--- src/rtl/led_count_arbiter.sv ---
// Round-robin owner of one LED step-counter shared by two requesters.
// A clock-enable tick paces the count; each run goes 0..MAX_COUNT and then pulses done.
module led_count_arbiter #(
  parameter int unsigned TICK_DIV  = 1500000,
  parameter int unsigned LED_W     = 4,
  parameter int unsigned MAX_COUNT = 15
) (
  input  logic             clk,
  input  logic             rst_btn,
  input  logic [1:0]       req,
  output logic [1:0]       grant,
  output logic             busy,
  output logic [LED_W-1:0] led,
  output logic [1:0]       done,
  output logic             tick
);

  localparam int unsigned     CntW    = (TICK_DIV > 1) ? $clog2(TICK_DIV) : 1;
  localparam logic [CntW-1:0] CntLast = CntW'(TICK_DIV - 1);
  localparam logic [LED_W-1:0] LedMax = LED_W'(MAX_COUNT);

  typedef enum logic {StIdle, StRun} state_e;

  logic [CntW-1:0]  tick_cnt_q;
  logic             tick_q;
  state_e           state_q;
  logic [1:0]       grant_q;
  logic [1:0]       done_q;
  logic [LED_W-1:0] led_q;
  logic             owner_q;
  logic             last_q;
  logic             pick;

  // Free-running divider; never restarted by grants.
  always_ff @(posedge clk) begin
    if (!rst_btn) begin
      tick_cnt_q <= '0;
      tick_q     <= 1'b0;
    end else if (tick_cnt_q == CntLast) begin
      tick_cnt_q <= '0;
      tick_q     <= 1'b1;
    end else begin
      tick_cnt_q <= tick_cnt_q + CntW'(1);
      tick_q     <= 1'b0;
    end
  end

  // On a tie the requester not served last wins; otherwise the lone requester.
  assign pick = (req == 2'b11) ? ~last_q : req[1];

  always_ff @(posedge clk) begin
    if (!rst_btn) begin
      state_q <= StIdle;
      grant_q <= 2'b00;
      done_q  <= 2'b00;
      led_q   <= '0;
      owner_q <= 1'b0;
      last_q  <= 1'b1;
    end else begin
      done_q <= 2'b00;
      case (state_q)
        StIdle: begin
          if (req != 2'b00) begin
            owner_q <= pick;
            grant_q <= pick ? 2'b10 : 2'b01;
            led_q   <= '0;
            state_q <= StRun;
          end
        end
        StRun: begin
          // Terminal test comes before the increment, so led never passes LedMax.
          if (tick_q) begin
            if (led_q == LedMax) begin
              led_q           <= '0;
              done_q[owner_q] <= 1'b1;
              grant_q         <= 2'b00;
              last_q          <= owner_q;
              state_q         <= StIdle;
            end else begin
              led_q <= led_q + LED_W'(1);
            end
          end
        end
        default: state_q <= StIdle;
      endcase
    end
  end

  assign grant = grant_q;
  assign busy  = |grant_q;
  assign led   = led_q;
  assign done  = done_q;
  assign tick  = tick_q;

endmodule

--- config.mk ---
export PLATFORM = ihp-sg13g2
export DESIGN_NAME = led_count_arbiter
export DESIGN_NICKNAME = d
export VERILOG_FILES = /design/src/rtl/led_count_arbiter.sv
export SDC_FILE = /design/constraint.sdc
export NUM_CORES = 1
export LEC_CHECK = 0
export BUFFER_PORTS_ARGS = -buffer_cell sg13g2_buf_2
export CAP_MARGIN = 20
export CELL_PAD_IN_SITES_DETAIL_PLACEMENT = 0
export CELL_PAD_IN_SITES_GLOBAL_PLACEMENT = 1
export CORE_MARGIN = 20
export CORE_UTILIZATION = 30
export CTS_BUF_LIST = sg13g2_buf_4
export DETAILED_ROUTE_END_ITERATION = 8
export PLACE_DENSITY = 0.61
export SETUP_SLACK_MARGIN = 0.5
export SYNTH_ARGS = -nofsm -noshare
export SYNTH_HDL_FRONTEND = slang
export SYNTH_SLANG_ARGS = --single-unit
--- constraint.sdc ---
create_clock -name clk -period 3.8 [get_ports clk]
set_clock_uncertainty 0.2 [all_clocks]
set_input_delay 0 -clock clk [delete_from_list [all_inputs] [get_ports clk]]
set_output_delay 0 -clock clk [all_outputs]
set_load 0.05 [all_outputs]
==> flow_metrics.tcl, run 1 <==
set metrics [dict create \
    grt_max_degree 9 \
    grt_pass1_vias 1366 \
    synthCells 169 \
    crit_arrival_ps 1490 \
    cts_tree "done" \
    cts-resized-gates 0 \
    post-dp-hpwl_um 3440 \
    first_iter_violations 68 \
    gp_congestion 0.453 \
    rsz0062_at_grt "false" \
    slew_headroom 0.857 \
    final_cell_mix "dfrbpq_1 (33), tiehi (33), nor3_1 (15)" \
    place_inst 212 \
    ys_top_cells_by_area "dfrbpq_1 (53%), xor2_1 (5.7%), nor3_1 (4.4%)" \
    synth_compound_area_frac 0.0907 \
    synth-xor-area-share 0.0759 \
    fmax_mhz 633 \
    tapCellCount 0 \
    setup.worst_path.end_class "register" \
    htree_levels 3 \
    drtPass1Iterations 4 \
    leakage_nw 406 \
    cts_setup_buffers 0 \
    wl_metal3_um 2040 \
    ys_ff_latch 33 \
    cts_hold_buf 4 \
    yosysWarnings 1 \
    vdd_drop_max_v 0.000848 \
    gr-total-overflow 0 \
    layout.nets 231 \
    status "finished clean" \
    diodes 0 \
    synthSimpleGateAreaFrac 0.257 \
    hold_class "reg2reg" \
    die_x_um 141 \
    num_vias 1250 \
    post_drt_wl_per_cell_um 20.5 \
    grt_usage 0.0377 \
    finalHoldViolCount 0 \
    io_buffer_count 13 \
    setup-tns-final_ps 0 \
    layoutNonFillerInstCount 232 \
    required_ps 3710 \
    yosysSeqAreaShare 0.528 \
    clkSinkCount 33 \
    fin_crit_ps 1580 \
    syn2layout_area_growth_pct 16.8 \
    clock-root-buffer "buf_4" \
    syn_area_um2 3060 \
    drive_gt1_frac 0.116 \
    hold_path_startpoint "owner_q$_SDFFE_PN0P_" \
    cp-startpoint "tick_cnt_q[0]$_SDFF_PP0_" \
    insertion_delay_ps 230 \
    dieArea_um2 19900 \
    powerDensity_nw_per_um2 192 \
    crit_type "reg2reg" \
    routed_wirelength_um 4760 \
    startpoint_type "register" \
    start_util 0.309 \
    fp.dieH_um 141 \
    fin_crit_sh 0.416 \
    wl_metal2_um 2700 \
    drc 0 \
    clk_pin_slew_ps 40 \
    clock_path_buffers 2 \
    finalSetupViolations 0 \
    ios 14 \
    synth_top_cell_by_area "dfrbpq_1" \
    worstPathMaxFanout 8 \
    grt_pass1_wl_um 8090 \
    antenna_found_initial 0 \
    syn_area_per_cell_um2 18.1 \
    holdPathStages 1 \
    via_per_inst 5.39 \
    reg2regPathDepth 5 \
    wl_metal4_um 19 \
    r2r_start "tick_cnt_q[0]$_SDFF_PP0_" \
    rows 26 \
    finalMaxSlewViolations 0 \
    synth_top_area_frac 0.528 \
    drv_fanout 0 \
    drtAntennaViolNets 0 \
    synth_comb_area_leader "simple AND/OR/NAND/NOR gates" \
    muxShareOfSynthArea 0 \
    cts_buffers 9 \
    coreArea_um2 9910 \
    cap_violations 0 \
    max_slew.worst_pin.slew_ps 359 \
    netlist-cell-type-count 28 \
]
==> worst paths after layout <==
check	endpoint	slack (ps)
hold reg to reg	done[0]$_SDFF_PN0_	100
setup reg to reg	tick_cnt_q[3]$_SDFF_PP0_	2220
hold / removal	done[0]$_SDFF_PN0_	100
setup / recovery	tick_cnt_q[3]$_SDFF_PP0_	2220
==> cells in the mapped netlist <==
| master | number |
|---|---|
| nor2b_1 | 3 |
| a21o_1 | 1 |
| and3_1 | 2 |
| buf_4 | 3 |
| and2_1 | 4 |
| buf_8 | 2 |
| dfrbpq_1 | 33 |
| nor3_2 | 2 |
| a221oi_1 | 7 |
| nand3b_1 | 1 |
| or2_1 | 1 |
| nand2_1 | 11 |
| o21ai_1 | 10 |
| nand3_1 | 9 |
| a21oi_1 | 8 |
| or3_2 | 2 |
| inv_1 | 5 |
| buf_1 | 3 |
| nor4_2 | 1 |
| xnor2_1 | 4 |
| nor2_1 | 11 |
| or3_1 | 5 |
| tiehi | 1 |
| and4_1 | 4 |
| nand2b_1 | 2 |
| xor2_1 | 12 |
| nand4_1 | 7 |
| nor3_1 | 15 |
==> power by group <==
group,switching [W],internal [W],total (W)
Clock,0.0000909,0.0000922,0.000183
Sequential,0.00000290,0.000473,0.000476
Combinational,0.0000166,0.00000898,0.0000256
==> flip-flops by register name, summed over array words and instances, names as in the netlist <==
name        count
state_q         1
last_q          1
done            2
grant           2
led             4
tick            1
owner_q         1
tick_cnt_q     21
==> logic make-up after synthesis <==
family / after synthesis
buffers and inverters: 13
and+or+nand+nor: 80
other: 1
AOI/OAI and AO/OA: 26
DFF: 33
xor gates and xnor gates: 16
==> area by class of cell <==
| cell class | count | area [um^2] |
|---|---|---|
| clock buffer | 9 | 131 |
| clock inverter | 7 | 38.1 |
| fill | 646 | 6330 |
| inverter | 5 | 27.2 |
| multi-input combinational | 122 | 1300 |
| sequential | 33 | 1620 |
| tie | 33 | 240 |
| timing repair buffer | 23 | 227 |
==> worst max-delay path, stage by stage (launching register included) <==
cell and delay, ps:
dfrbpq_1 230, and4_1 210, nand2_1 160, nor4_2 350, buf_1 230, nor3_1 70
==> routing by layer <==
metal | vias up | part of all wire | track usage
Metal5 | - | 0 | 0
Metal1 | 722 | - | -
Metal4 | 0 | 0.0040 | 0
Metal3 | 7 | 0.43 | 0.0580
Metal2 | 521 | 0.57 | 0.0980
==> metrics by stage <==
stage	cell area [um^2]	total power, W	hold WS (ps)	utilization	setup WS (ps)
finish	3580	0.000685	98.0	0.361	2220
floorplan	3290	0.000497	-119	-	2510
global route	3580	0.000713	119	0.361	2030
global placement	3340	0.000505	-5.75	0.337	2170
detailed placement	3340	0.000505	-8.08	0.337	2180
CTS	3580	0.000692	107	0.361	2170
Note: power is estimated with default switching activity, not from simulation.
==> run 2, diff against run 1 <==
==> constraint.sdc (replaced) <==
create_clock -name clk -period 1.46 [get_ports clk]
set_clock_uncertainty 0.2 [all_clocks]
set_input_delay 0 -clock clk [delete_from_list [all_inputs] [get_ports clk]]
set_output_delay 0 -clock clk [all_outputs]
set_load 0.05 [all_outputs]
==> run 2 against run 1 <==
Against the previous run:
- sequential power rose to 2.6 times the previous value
- core utilization up 5.7 points
- die area stayed put
- global-route usage increased by 0.23 points
- sequential share of layout area shrank 5.3 points
- total power rose to 2.6 times the previous value
==> flow_metrics.tcl, run 2 (same netlist as run 1, synthesis figures left out) <==
set metrics [dict create \
    setup.worst_path.end_class "register" \
    r2r_slack_ps 170 \
    first_iter_violations 55 \
    wl_metal3_um 2180 \
    syn2layout_area_growth_pct 35.2 \
    powerDensity_nw_per_um2 434 \
    die_x_um 141 \
    grt_pass1_wl_um 8550 \
    comb_power_share 0.047 \
    via_per_inst 5.15 \
    tapCellCount 0 \
    finalMaxSlewViolations 0 \
    io_buffer_count 13 \
    worstPathMaxFanout 5 \
    clk_pin_slew_ps 40 \
    post-dp-hpwl_um 3510 \
    crit_family "simple AND/OR/NAND/NOR gates" \
    final_common_cell "buf_1" \
    gr-total-overflow 0 \
    leakage_nw 374 \
    p_sw_w 0.000290 \
    clkPwrFrac 0.262 \
    rows 26 \
    finalSetupViolations 0 \
    wl_metal2_um 3310 \
    status "finished clean" \
    drc 0 \
    place_ws_ps 71.4 \
    registers.top_by_ff_count "tick_cnt_q" \
    fin_ws_ps 172 \
    slew_headroom 0.913 \
    drv_fanout 0 \
    intPower_w 0.00151 \
    grt_usage 0.0400 \
    grt_max_degree 9 \
    startpoint_type "register" \
    clock-root-buffer "buf_4" \
    finalInstanceArea_um2 4140 \
    clock_path_buffers 2 \
    start_util 0.309 \
    antenna_found_initial 0 \
    diodes 0 \
    cp_slowest_stage_delay_ps 220 \
    rsz0062_at_grt "true" \
    htree_levels 3 \
    coreArea_um2 9910 \
    fin_crit_sh 0.882 \
    drive_gt1_frac 0.310 \
    grt_pass1_vias 1377 \
    fmax_mhz 776 \
    seqPwrFrac 0.691 \
    insertion_delay_ps 220 \
    top_layer_used "Metal4" \
    drtAntennaViolNets 0 \
    finalHoldViolCount 0 \
    fp.dieH_um 141 \
    cts_buffers 9 \
    nFillCells 647 \
    ios 14 \
    setup-tns-final_ps 0 \
    crit_type "reg2reg" \
    cap_violations 0 \
    crit_arrival_ps 1190 \
    num_vias 1411 \
    drtPass1Iterations 5 \
    crit_path_top_delay_cell "and4_2" \
    required_ps 1360 \
    cp_cell_sequence "and4_2 > buf_1 > buf_8 > nand4_1 > xor2_1 > nor3_2" \
    layout.nets 273 \
    switching_share 0.161 \
    place_area_um2 3430 \
    routed_wirelength_um 5570 \
    cts_tree "done" \
    critPathBufInv 2 \
    clkSinkCount 33 \
    dieArea_um2 19900 \
    fin_crit_ps 1290 \
    gp_congestion 0.453 \
    final_cell_mix "buf_1 (37), tiehi (33), dfrbpq_2 (20)" \
    largest_register_ff_count 21 \
    max_slew.worst_pin.slew_ps 217 \
    vdd_drop_max_v 0.00328 \
    post_drt_wl_per_cell_um 20.3 \
    wl_metal4_um 75 \
    hold_class "reg2reg" \
]
[run 2: cell types whose count changed in the layout (fill, tap and decap cells not counted), sizes merged]
cell	change
buf	+43
dlygate4sd3	-1
[run 2: final timing paths]
path,from,end,cells after the start
max,tick_cnt_q[2]$_SDFF_PP0_,tick_cnt_q[7]$_SDFF_PP0_,6
max reg2reg,tick_cnt_q[2]$_SDFF_PP0_,tick_cnt_q[7]$_SDFF_PP0_,6
min reg2reg,owner_q$_SDFFE_PN0P_,done[0]$_SDFF_PN0_,1
min,owner_q$_SDFFE_PN0P_,done[0]$_SDFF_PN0_,1
[run 2: worst reg2reg max path, delay by kind of cell, from the launching register on]
| family | cells | stage delay [ps] |
|---|---|---|
| XOR/XNOR | 1 | 150 |
| buffers and inverters | 2 | 180 |
| flip-flops | 1 | 190 |
| AND/OR/NAND/NOR | 3 | 440 |
[run 2: final cells by class]
| cell class | count | area [um^2] | area share |
|---|---|---|---|
| clock buffer | 9 | 131 | 0.0316 |
| clock inverter | 7 | 38.1 | 0.00921 |
| inverter | 5 | 29.0 | 0.00701 |
| multi-input combinational | 122 | 1440 | 0.347 |
| sequential | 33 | 1650 | 0.399 |
| tie | 33 | 240 | 0.0579 |
| timing repair buffer | 65 | 613 | 0.148 |
[run 2: power by group through the flow]
stage / clock network (W) / logic, W / registers, W
2_1_floorplan: 0 / 0.0000384 / 0.00126
3_3_place_gp: 0 / 0.0000613 / 0.00125
3_5_place_dp: 0 / 0.0000603 / 0.00126
4_1_cts: 0.000499 / 0.0000752 / 0.00124
5_1_grt: 0.000531 / 0.0000923 / 0.00124
6_report: 0.000472 / 0.0000838 / 0.00124
[run 2: metal layers]
layer / track usage / vias to the layer above
Metal5: 0 / -
Metal4: 0 / 0
Metal2: 0.109 / 588
Metal3: 0.0580 / 15
Metal1: - / 808
[run 2: timing repair]
action	in CTS	in global routing
hold buffers	3	0
pin swaps	25	14
hold endpoints to repair	13	0
setup endpoints to repair	29	31
setup buffers	24	11
resized for setup	35	15
[run 2: per-stage QoR]
step / util / power, W / cells / hold slack [ps]
floorplan: - / 0.00130 / 201 / -114
global placement: 0.347 / 0.00132 / 220 / 4.89
detailed placement: 0.347 / 0.00132 / 220 / 6.94
CTS: 0.401 / 0.00181 / 263 / 106
global route: 0.418 / 0.00186 / 274 / 132
finish: 0.418 / 0.00180 / 274 / 117
